`config.mk`:
```
export PLATFORM = asap7
export DESIGN_NAME = iter_mul_unit
export DESIGN_NICKNAME = d
export VERILOG_FILES = /design/src/rtl/iter_mul_unit.sv
export SDC_FILE = /design/constraint.sdc
export NUM_CORES = 1
export LEC_CHECK = 0
export BUFFER_PORTS_ARGS = -buffer_cell BUFx2_ASAP7_75t_R
export CAP_MARGIN = 20
export CORE_MARGIN = 1
export CORE_UTILIZATION = 45
export CORNER = BC
export DETAILED_ROUTE_END_ITERATION = 8
export GPL_TIMING_DRIVEN = 0
export PLACE_DENSITY = 0.66
export SLEW_MARGIN = 10
export SYNTH_ARGS = -nofsm -noshare
export SYNTH_HDL_FRONTEND = slang
export SYNTH_SLANG_ARGS = --single-unit
```
`constraint.sdc`:
```
# times in ps, capacitances in fF
create_clock -name clk -period 829 [get_ports clk]
set_clock_uncertainty 10 [all_clocks]
set_input_delay 207.25 -clock clk [delete_from_list [all_inputs] [get_ports clk]]
set_output_delay 207.25 -clock clk [all_outputs]
set_load 0.5 [all_outputs]
```
`src/rtl/iter_mul_unit.sv`:
```
// Iterative shift-add multiplier for MUL / MLA / UMULL / SMULL.
// Retires BITS_PER_CYCLE multiplier bits per cycle; {N,Z,C,V} are registered with the result.
module iter_mul_unit #(
  parameter int WIDTH          = 32,
  parameter int BITS_PER_CYCLE = 1
) (
  input  logic             clk,
  input  logic             reset,
  input  logic             start,
  input  logic [1:0]       mode,
  input  logic [WIDTH-1:0] a,
  input  logic [WIDTH-1:0] b,
  input  logic [WIDTH-1:0] acc,
  output logic             busy,
  output logic             done,
  output logic [WIDTH-1:0] result_lo,
  output logic [WIDTH-1:0] result_hi,
  output logic [3:0]       flags
);
  localparam int N     = WIDTH / BITS_PER_CYCLE;
  localparam int CNT_W = $clog2(N + 1);
  localparam logic [CNT_W-1:0] LAST_CNT = CNT_W'(N);
  localparam logic [1:0] MODE_MLA   = 2'b01;
  localparam logic [1:0] MODE_SMULL = 2'b11;

  typedef enum logic [1:0] {S_IDLE, S_CALC, S_FIX, S_DONE} state_t;
  state_t state_q, state_d;

  logic [1:0]         mode_q;
  logic [WIDTH-1:0]   a_q, b_q, acc_q, mcand_q;
  logic [2*WIDTH-1:0] prod_q;
  logic               sign_q;
  logic [CNT_W-1:0]   cnt_q;
  logic [WIDTH-1:0]   res_lo_q, res_hi_q;
  logic [3:0]         flags_q;

  logic                            accept, is_signed;
  logic [BITS_PER_CYCLE-1:0]       chunk;
  logic [WIDTH+BITS_PER_CYCLE-1:0] partial;
  logic [2*WIDTH-1:0]              prod_step, prod_fix;
  logic [WIDTH-1:0]                fix_lo, fix_hi;
  logic                            fix_n, fix_z;

  // Two's-complement magnitude; the most negative value maps to 2^(WIDTH-1) unsigned.
  function automatic logic [WIDTH-1:0] magnitude(input logic signed [WIDTH-1:0] v);
    return v[WIDTH-1] ? -v : v;
  endfunction

  function automatic logic [2*WIDTH-1:0] apply_sign(input logic [2*WIDTH-1:0] v, input logic neg);
    return neg ? -v : v;
  endfunction

  assign accept    = start && ((state_q == S_IDLE) || (state_q == S_DONE));
  assign is_signed = (mode_q == MODE_SMULL);

  // Low half of prod_q holds the unretired multiplier bits; partial sums enter the high half.
  always_comb begin
    chunk     = prod_q[BITS_PER_CYCLE-1:0];
    partial   = {{BITS_PER_CYCLE{1'b0}}, prod_q[2*WIDTH-1:WIDTH]}
              + ({{BITS_PER_CYCLE{1'b0}}, mcand_q} * {{WIDTH{1'b0}}, chunk});
    prod_step = {partial, prod_q[WIDTH-1:BITS_PER_CYCLE]};
  end

  always_comb begin
    prod_fix = apply_sign(prod_q, sign_q);
    fix_lo   = prod_fix[WIDTH-1:0] + ((mode_q == MODE_MLA) ? acc_q : '0);
    fix_hi   = mode_q[1] ? prod_fix[2*WIDTH-1:WIDTH] : '0;
    fix_n    = mode_q[1] ? fix_hi[WIDTH-1] : fix_lo[WIDTH-1];
    fix_z    = ({fix_hi, fix_lo} == '0);
  end

  always_ff @(posedge clk or negedge reset) begin
    if (!reset) state_q <= S_IDLE;
    else        state_q <= state_d;
  end

  always_comb begin
    state_d = state_q;
    case (state_q)
      S_IDLE:  if (start) state_d = S_CALC;
      S_CALC:  if (cnt_q == LAST_CNT) state_d = S_FIX;
      S_FIX:   state_d = S_DONE;
      S_DONE:  state_d = start ? S_CALC : S_IDLE;
      default: state_d = S_IDLE;
    endcase
  end

  always_comb begin
    busy = (state_q == S_CALC) || (state_q == S_FIX);
    done = (state_q == S_DONE);
  end

  always_ff @(posedge clk or negedge reset) begin
    if (!reset) begin
      mode_q   <= '0;
      a_q      <= '0;
      b_q      <= '0;
      acc_q    <= '0;
      mcand_q  <= '0;
      prod_q   <= '0;
      sign_q   <= 1'b0;
      cnt_q    <= '0;
      res_lo_q <= '0;
      res_hi_q <= '0;
      flags_q  <= '0;
    end else begin
      if (accept) begin
        mode_q <= mode;
        a_q    <= a;
        b_q    <= b;
        acc_q  <= acc;
        cnt_q  <= '0;
      end else if (state_q == S_CALC) begin
        cnt_q <= cnt_q + CNT_W'(1);
        // First CALC cycle converts the latched operands; the next N retire multiplier bits.
        if (cnt_q == '0) begin
          mcand_q <= is_signed ? magnitude(a_q) : a_q;
          prod_q  <= {{WIDTH{1'b0}}, (is_signed ? magnitude(b_q) : b_q)};
          sign_q  <= is_signed & (a_q[WIDTH-1] ^ b_q[WIDTH-1]);
        end else begin
          prod_q <= prod_step;
        end
      end
      if (state_q == S_FIX) begin
        res_lo_q <= fix_lo;
        res_hi_q <= fix_hi;
        flags_q  <= {fix_n, fix_z, 2'b00};
      end
    end
  end

  assign result_lo = res_lo_q;
  assign result_hi = res_hi_q;
  assign flags     = flags_q;

endmodule
```
==> results of run 1 <==
[cell usage in the layout (no fill, tap or decap), types with 106 or more instances in the layout]
master	n
AND2x2	106
AND3x1	118
AO21x1	296
BUFx2	327
DFFASRHQNx1	269
INVx1	167
NOR2x1	180
OR3x1	112
TIEHIx1	269
XNOR2x2	132
[state kept, by name, indices dropped and copies added (netlist names)]
name	count
a_q	32
acc_q	32
b_q	32
cnt_q	6
flags	2
mcand_q	32
mode_q	2
prod_q	64
result_hi	32
result_lo	32
sign_q	1
state_q	2
[cell families after synthesis]
kind of cell / count (synthesis) / synth area share (%)
other: 2 / 0.0274
xor gates and xnor gates: 193 / 9.70
and+or+nand+nor: 903 / 26.8
adders and majority gates: 39 / 1.67
buffers and inverters: 347 / 6.70
AOI/OAI and AO/OA: 657 / 23.1
DFF: 269 / 32.0
[layer usage]
layer  GRT usage, %  routed length (µm)  vias up
M1                -                   -     9167
M2             29.2                3180    14200
M3             24.7                4180     1728
M4             2.36                 867      149
M5             1.60                 180        0
M6                0                   0        0
M7                0                   0        -
[power groups by stage]
stage / Sequential [µW] / Combinational, µW / Clock (µW)
2_1_floorplan: 947 / 2500 / 0
3_3_place_gp: 992 / 2810 / 0
3_5_place_dp: 988 / 2840 / 0
4_1_cts: 978 / 2850 / 401
5_1_grt: 993 / 2970 / 415
6_report: 979 / 2870 / 396
[cell type report]
| class | count | area share (%) |
|---|---|---|
| multi-input combinational | 1792 | 54.6 |
| sequential | 269 | 28.5 |
| buffer | 180 | 3.93 |
| timing repair buffer | 171 | 3.71 |
| tie | 271 | 3.31 |
| inverter | 167 | 2.04 |
| tap | 246 | 2.00 |
| clock buffer | 23 | 1.69 |
| clock inverter | 7 | 0.195 |
[through the flow]
step	util [%]	total power (µW)	instance area [µm²]
floorplan	-	3450	331
global placement	49.8	3810	350
detailed placement	50.0	3830	351
CTS	50.9	4230	358
global route	50.9	4370	358
finish	50.9	4250	358
[final timing paths]
check | slack (ps) | from | endpoint
min | 29 | result_lo[27] | result_lo[27]
max | 103 | prod_q[0] | flags[2]
min in group asynchronous | 117 | reset | result_hi[31]
max reg2reg | 103 | prod_q[0] | flags[2]
min reg2reg | 29 | result_lo[27] | result_lo[27]
max in group asynchronous | 563 | reset | acc_q[31]
[worst max-delay path: cells and delay by family, from the launching register on]
| kind | cells | cell delay, ps |
|---|---|---|
| buffers and inverters | 9 | 290 |
| and+or+nand+nor | 9 | 249 |
| adders and majority gates | 1 | 32 |
| AOI/OAI and AO/OA | 2 | 33 |
| DFF | 1 | 50 |
| xor gates and xnor gates | 1 | 27 |
==> run metrics, run 1 <==
Power per Cell Area 11900 nW/µm²; hold depth 1; Ports approximately 170; area occupied by multi-input gates a little under 200 µm²; most frequent cell after synthesis AO21x1; Synth Warn # 1; VDD IR max 4.87 mV; pin count of the biggest net entering global routing 92; top cell type's share of synthesized area 32.0%; max cap viols 0; row cnt slightly below 100; FF+latch count, synth between 200 and 300; Static Leak roughly 0.20 µW; Die X 28.6 µm; P_sw roughly 1900 µW; most used cell, CP BUFx2; fillers approximately 3700; share of layout cells above drive strength 1 between 30% and 40%; Die ar. slightly above 800 µm²; worst path required time just under 900 ps; max-slew violations 0; DR iter-0 viols around 650; largest area contributor in the netlist DFFASRHQNx1; vias in the first global route roughly 22000; Initial Utilization between 40% and 50%; Hold Worst Slack between 20 and 30 ps; GR Util All Layers between 10% and 20%; DRT Pass-1 Iters 4; Num CTS Buffers 17; final hold vios 0; Tcrit/Tclk final approximately 88%; clock transition at the registers of the reported paths ~13 ps; first-pass GRT wire length ~13000 µm; post_cts resized 0; Max Buffers Root-to-Sink 3; RSZ-0062 raised after global routing false; drt drc 0; Hold/Removal Path Class reg2reg; drt wl/cell 2.69 µm; gr ovfl total 0; port bufs around 170; Max stage delay on crit path roughly 50 ps; Data arrival, critical path between 700 and 800 ps; Placed Cells 3096; setup tns final 0 ps; core area between 700 and 800 µm²; Slew @ Worst Pin approximately 170 ps; Skew-Pair Late Insertion Delay between 70 and 80 ps; total number of vias 25200; fmax 1380 MHz; CTS tree built; fin nets 2973; clk sink count 269; Crit Path Max Fanout 10; Synth Area per Inst 0.132 µm²; H-tree Lvls 1; Mapped Cells 2410; Yosys cell types 50; Register-to-Register Path Depth 22; CP cell instances BUFx2 > BUFx2 > BUFx2 > BUFx2 > BUFx2 > BUFx2 > BUFx2 > BUFx2 > OR2x2 > FAx1 > INVx1 > OR3x1 > AO31x2 > AND3x1 > XNOR2x2 > AND5x1 > AND5x1 > AND4x1 > AND5x1 > AND5x1 > AND5x1 > AO31x2; final wirelength 8400 µm; # diodes 0; area grow syn2layout 12.2%; status finished, final reports clean; pre-CTS setup slack roughly 120 ps; crit path launch type register; # Post-CTS Setup Buffers 0; Worst Slack Setup Final slightly above 100 ps; FF+latch area slightly above 100 µm²; Int Pwr between 2000 and 2500 µW; top cells by area, synth DFFASRHQNx1 (32%), AO21x1 (8.1%), XNOR2x2 (6.6%); remaining antenna violation count 0; Crit. End Element register; Die Ht 28.6 µm; Net Sw Frac approximately 44%; most frequent cells after synthesis AO21x1 (296), DFFASRHQNx1 (269), NOR2x1 (180); Root Driver BUFx8; Seq/Total Area, Yosys 32.0%; DP HPWL around 6800 µm; cell area after synthesis approximately 320 µm²; Slowest-stage cell, CP DFFASRHQNx1; final-report setup violation count 0; ys async rst share 100%; vias per cell between 8 and 9; fin cells approximately 3100; kind of critical path reg2reg; Combinational Power Share between 60% and 70%; slew margin rel. 47.3%; Primary FF master, synth DFFASRHQNx1; global placement routability congestion between 0.6 and 0.7; clock power share 9.3%; Final Critical Period between 700 and 800 ps; hold_buf cts 0; Flop pwr share 23.0%
Note: power is estimated with default switching activity, not from simulation.
==> run 2: changes to the inputs <==
--- a/config.mk
+++ b/config.mk
@@ -5,11 +5,13 @@
 export SDC_FILE = /design/constraint.sdc
 export NUM_CORES = 1
 export LEC_CHECK = 0
+export ABC_AREA = 1
 export BUFFER_PORTS_ARGS = -buffer_cell BUFx2_ASAP7_75t_R
 export CAP_MARGIN = 20
 export CORE_MARGIN = 1
 export CORE_UTILIZATION = 45
 export CORNER = BC
+export CTS_BUF_LIST = BUFx8_ASAP7_75t_R
 export DETAILED_ROUTE_END_ITERATION = 8
 export GPL_TIMING_DRIVEN = 0
 export PLACE_DENSITY = 0.66
==> run metrics, run 2 <==
status finished, final reports clean; first-pass GRT wire length about 12000 µm; pin count of the biggest net entering global routing a little over 90; Static Leak 0.203 µW; Die X just under 30 µm; Data arrival, critical path slightly below 500 ps; Die ar. ~830 µm²; port bufs 168; fin cells 3443; most frequent cells after synthesis NOR2x1 (389), INVx1 (388), AO21x1 (317); clock transition at the registers of the reported paths 12 ps; area grow syn2layout 12.5%; simple-gate area share of the yosys netlist approximately 32%; FF+latch count, synth approximately 270; most frequent cells in the layout INVx1 (397), NOR2x1 (389), AO21x1 (317), NAND2x1 (284); Synth Area per Inst between 0.1 and 0.15 µm²; slew margin rel. a little under two fifths; fillers 3967; Yosys cell types between 40 and 50; CP top delay family compound AO/OA/AOI/OAI gates; cell area after synthesis 324 µm²; placed instance area roughly 360 µm²; Max Buffers Root-to-Sink 3; vias in the first global route 22000; # Post-CTS Setup Buffers 0; max cap viols 0; largest area contributor in the netlist DFFASRHQNx1; final hold vios 0; CTS tree built; Max stage delay on crit path 62 ps; vias per cell around 7; gr ovfl total 0; post-synthesis compound-gate area fraction ~22%; FF+latch area between 100 and 150 µm²; kind of critical path reg2reg; row cnt 99; share of layout cells above drive strength 1 a little over a fifth; Initial Utilization 45.2%; Primary FF master, synth DFFASRHQNx1; Slew @ Worst Pin 200 ps; VDD IR max approximately 2.6 mV; Synth Warn # 1; DP HPWL a little under 7000 µm; Die Ht just under 30 µm; max-slew violations 0; Skew-Pair Late Insertion Delay around 64 ps; area occupied by multi-input gates ~200 µm²; Hold/Removal Path Class reg2reg; Ports around 170; post-synthesis xor/xnor area fraction 5.86%; Mapped Cells 2698; top cells by area, synth DFFASRHQNx1 (32%), NOR2x1 (11%), AO21x1 (8.6%); max reg flops 64; GR Util All Layers roughly 11%; Root Driver BUFx8; most frequent cell after synthesis NOR2x1; Seq/Total Area, Yosys 31.5%; crit path launch type register; main combinational cell family by area after synthesis simple AND/OR/NAND/NOR gates; final-report setup violation count 0; fmax ~2200 MHz; ys async rst share 100%; DRT Pass-1 Iters 4; global placement routability congestion between 0.6 and 0.7; Crit. End Element register; hold_buf cts 0; clk sink count about 270; Power per Cell Area roughly 11000 nW/µm²; Crit Path Max Fanout 10; Finished Cell Area about 360 µm²; H-tree Lvls 2; fin nets around 3300; Slowest-stage cell, CP DFFASRHQNx1; Worst Path Buf+Inv 4; remaining antenna violation count 0; CP cell instances BUFx3 > BUFx2 > NOR2x1 > AND2x2 > FAx1 > FAx1 > NAND2x1 > AO21x1 > NOR2x1 > INVx1 > AOI21x1 > NAND2x1 > NAND2x1 > INVx1 > OAI21x1 > AOI21x1 > OAI21x1 > AOI21x1 > OAI21x1 > AO21x1 > OAI22x1; Tcrit/Tclk final a little under three fifths; final wirelength 8040 µm; Final Critical Period ~460 ps; post_cts resized 0; Placed Cells 3386; drt drc 0; # diodes 0; Adder-Cell Fraction of Synth Area less than 1%; total number of vias around 24000; top cell type's share of synthesized area between 30% and 40%; core area approximately 720 µm²; DR iter-0 viols between 500 and 600; most common library cell in the layout ignoring fill and taps INVx1; largest reg by FF count prod_q; worst path required time 866 ps; RSZ-0062 raised after global routing false; setup tns final 0 ps; drt wl/cell approximately 2.3 µm; Num CTS Buffers 34; total power 3840 µW
[run 2: power by group]
part           switching (µW)  leakage [µW]  internal (µW)
logic                    1520         0.167           1020
registers                 193        0.0296            692
clock network             186       0.00671            225
[run 2: final cells by class]
| type | instances | share of cell area, % |
|---|---|---|
| inverter | 404 | 4.92 |
| sequential | 269 | 28.0 |
| multi-input combinational | 1911 | 53.6 |
| tap | 248 | 1.99 |
| timing repair buffer | 171 | 3.65 |
| clock buffer | 40 | 1.92 |
| tie | 271 | 3.26 |
| buffer | 112 | 2.38 |
| clock inverter | 17 | 0.288 |
[run 2: metal layers]
| layer | wire (µm) | share of wire (%) | track usage, % |
|---|---|---|---|
| M6 | 1 | 0.012 | 0 |
| M7 | 0 | 0 | 0 |
| M3 | 3860 | 48 | 23.1 |
| M5 | 197 | 2.4 | 2.20 |
| M4 | 774 | 9.6 | 2.08 |
| M2 | 3210 | 40 | 28.7 |
[run 2: kinds of logic (layout without fill, tap and decap cells)]
kind of cell,after synthesis,count (layout)
flops,269,269
buf+inv,516,744
other cells,2,271
xor+xnor,118,118
fa+ha+maj,6,6
compound gates,683,683
simple gates,1104,1104
[run 2: worst paths after layout]
check                            start           to  slack, ps  depth (start not counted)
setup reg to reg             prod_q[0]   prod_q[62]        371                         21
setup / recovery             prod_q[0]   prod_q[62]        371                         21
hold reg to reg            mcand_q[28]  mcand_q[28]         29                          1
max in group asynchronous        reset   prod_q[13]        574                          2
min in group asynchronous        reset     acc_q[2]        132                          1
hold / removal             mcand_q[28]  mcand_q[28]         29                          1
[run 2: metrics by stage]
| stage | hold slack (ps) | setup slack (ps) | util (%) |
|---|---|---|---|
| global route | 30.1 | 360 | 50.8 |
| global placement | 28.6 | 239 | 49.6 |
| finish | 29.4 | 371 | 50.8 |
| CTS | 29.7 | 368 | 50.8 |
| floorplan | 26.9 | 421 | - |
| detailed placement | 29.3 | 376 | 49.7 |
==> run 3: changes to the inputs <==
--- a/config.mk
+++ b/config.mk
@@ -5,7 +5,7 @@
 export SDC_FILE = /design/constraint.sdc
 export NUM_CORES = 1
 export LEC_CHECK = 0
-export ABC_AREA = 1
+export ABC_AREA = 0
 export BUFFER_PORTS_ARGS = -buffer_cell BUFx2_ASAP7_75t_R
 export CAP_MARGIN = 20
 export CORE_MARGIN = 1
==> constraint.sdc (replaced) <==
# times in ps, capacitances in fF
create_clock -name clk -period 470 [get_ports clk]
set_clock_uncertainty 10 [all_clocks]
set_input_delay 117.5 -clock clk [delete_from_list [all_inputs] [get_ports clk]]
set_output_delay 117.5 -clock clk [all_outputs]
set_load 0.5 [all_outputs]
==> run metrics, run 3 (synthesis results as in run 1) <==
Ports approximately 170; P_sw 3340 µW; share of layout cells above drive strength 1 34.4%; CTS tree built; total number of vias about 26000; Combinational Power Share 67.8%; remaining antenna violation count 0; Hold/Removal Path Class reg2reg; Crit. End Element register; final-report setup violation count 0; status finished, final reports clean; Num CTS Buffers 34; Static Leak around 0.21 µW; largest reg by FF count prod_q; Int Pwr approximately 4300 µW; GR Util All Layers about 12%; Die ar. just over 800 µm²; fillers roughly 3700; VDD IR max a little over 6 mV; Tcrit/Tclk final between 90 and 100%; RSZ-0062 raised after global routing true; area occupied by multi-input gates ~200 µm²; max reg flops between 60 and 70; max-slew violations 0; drt wl/cell around 2.7 µm; clock transition at the registers of the reported paths roughly 13 ps; kind of critical path reg2reg; first-pass GRT wire length about 13000 µm; most frequent cells in the layout BUFx2 (308), AO21x1 (292), DFFASRHQNx1 (269), TIEHIx1 (269), NOR2x1 (179); most common library cell in the layout ignoring fill and taps BUFx2; Max Buffers Root-to-Sink 3; clock power share 9.7%; core area about 700 µm²; Flop pwr share between 20 and 25%; DP HPWL around 7000 µm; hold_buf cts 0; final hold vios 0; clk sink count between 200 and 300; FF+latch area just over 100 µm²; H-tree Lvls 2; port bufs ~170; Data arrival, critical path slightly above 500 ps; pin count of the biggest net entering global routing 85; row cnt 98; pre-CTS setup slack -121 ps; max cap viols 0; Power per Cell Area ~21000 nW/µm²; Root Driver BUFx8; drt drc 0; worst path required time 509 ps; DRT Pass-1 Iters 4; Initial Utilization a little under half; vias per cell about 8.0; Hold Worst Slack ~29 ps; slew margin rel. roughly 42%; Skew-Pair Late Insertion Delay between 60 and 70 ps; Crit Path Max Fanout 6; Slew @ Worst Pin ~190 ps; post-layout util around half; FF-to-FF setup slack 1 ps; gr ovfl total 0; Net Sw Frac a little over two fifths; crit path launch type register; Die Ht roughly 29 µm; Final Critical Period between 400 and 500 ps; area grow syn2layout 14.1%; fin nets slightly above 3000; # diodes 0; DR iter-0 viols between 500 and 600; final wirelength around 8600 µm; vias in the first global route 22500; global placement routability congestion between 0.6 and 0.7; Die X 28.6 µm; Worst Slack Setup Final ~1.1 ps; fmax 2130 MHz
-- run 3: worst max-delay path: stages, from the launching register on --
cell         delay, ps
DFFASRHQNx1         48
INVx3               15
BUFx6f              18
OR3x1               26
OR2x2               20
FAx1                25
INVx1               14
BUFx3               18
XNOR2x2             21
XNOR2x2             25
AND4x1              23
AND5x1              28
AND5x1              30
AND4x1              25
AND5x1              29
AND5x1              29
AND5x1              28
AO31x2              16
-- run 3: stage by stage --
step	total power, µW	cells	setup TNS (ps)	cell area [µm²]
after floorplan	6140	2679	-293	332
after global placement	6770	3093	-4763	352
after detailed placement	6820	3096	-1384	353
after CTS	7620	3184	-149	363
after global routing	7910	3195	-9.14	364
final	7690	3195	0	364
-- run 3: final cells by class --
cell class              instances  share of cell area [%]
plain buffers                 172                    3.95
clock buffers                  41                    1.97
clock inverters                21                   0.336
inverters                     167                    2.01
multi-input cells            1792                    53.8
flip-flops and latches        269                    28.0
well taps                     246                    1.97
tie cells                     271                    3.25
repair buffers                216                    4.75
-- run 3: timing repair --
item / CTS / global route
setup buffers: 31 / 14
gates resized for setup: 7 / 20
gates cloned: 0 / 1
pin swaps: 27 / 11
endpoints found under the setup margin: 30 / 12
-- run 3: final timing paths --
path                          startpoint       endpoint  cells after the start
setup / recovery               mode_q[1]       flags[2]                     17
hold / removal             result_hi[10]  result_hi[10]                      1
setup reg to reg               mode_q[1]       flags[2]                     17
hold reg to reg            result_hi[10]  result_hi[10]                      1
max in group asynchronous          reset        b_q[19]                      3
min in group asynchronous          reset  result_hi[22]                      1
-- run 3: power groups by stage --
| stage | clock (µW) | sequential [µW] | combinational, µW |
|---|---|---|---|
| floorplan | 0 | 1670 | 4470 |
| global route | 780 | 1760 | 5380 |
| detailed placement | 0 | 1750 | 5070 |
| global placement | 0 | 1750 | 5020 |
| CTS | 750 | 1730 | 5140 |
| finish | 742 | 1730 | 5210 |
-- run 3: per-layer routing --
metal | global-route usage, % | share of wire (%) | vias up | routed length, µm
M7 | 0 | 0.012 | - | 1
M6 | 0 | 0.070 | 2 | 6
M5 | 2.27 | 2.6 | 8 | 220
M4 | 2.88 | 11 | 208 | 944
M3 | 25.2 | 49 | 1848 | 4240
M2 | 29.2 | 37 | 14300 | 3160
M1 | - | - | 9290 | -
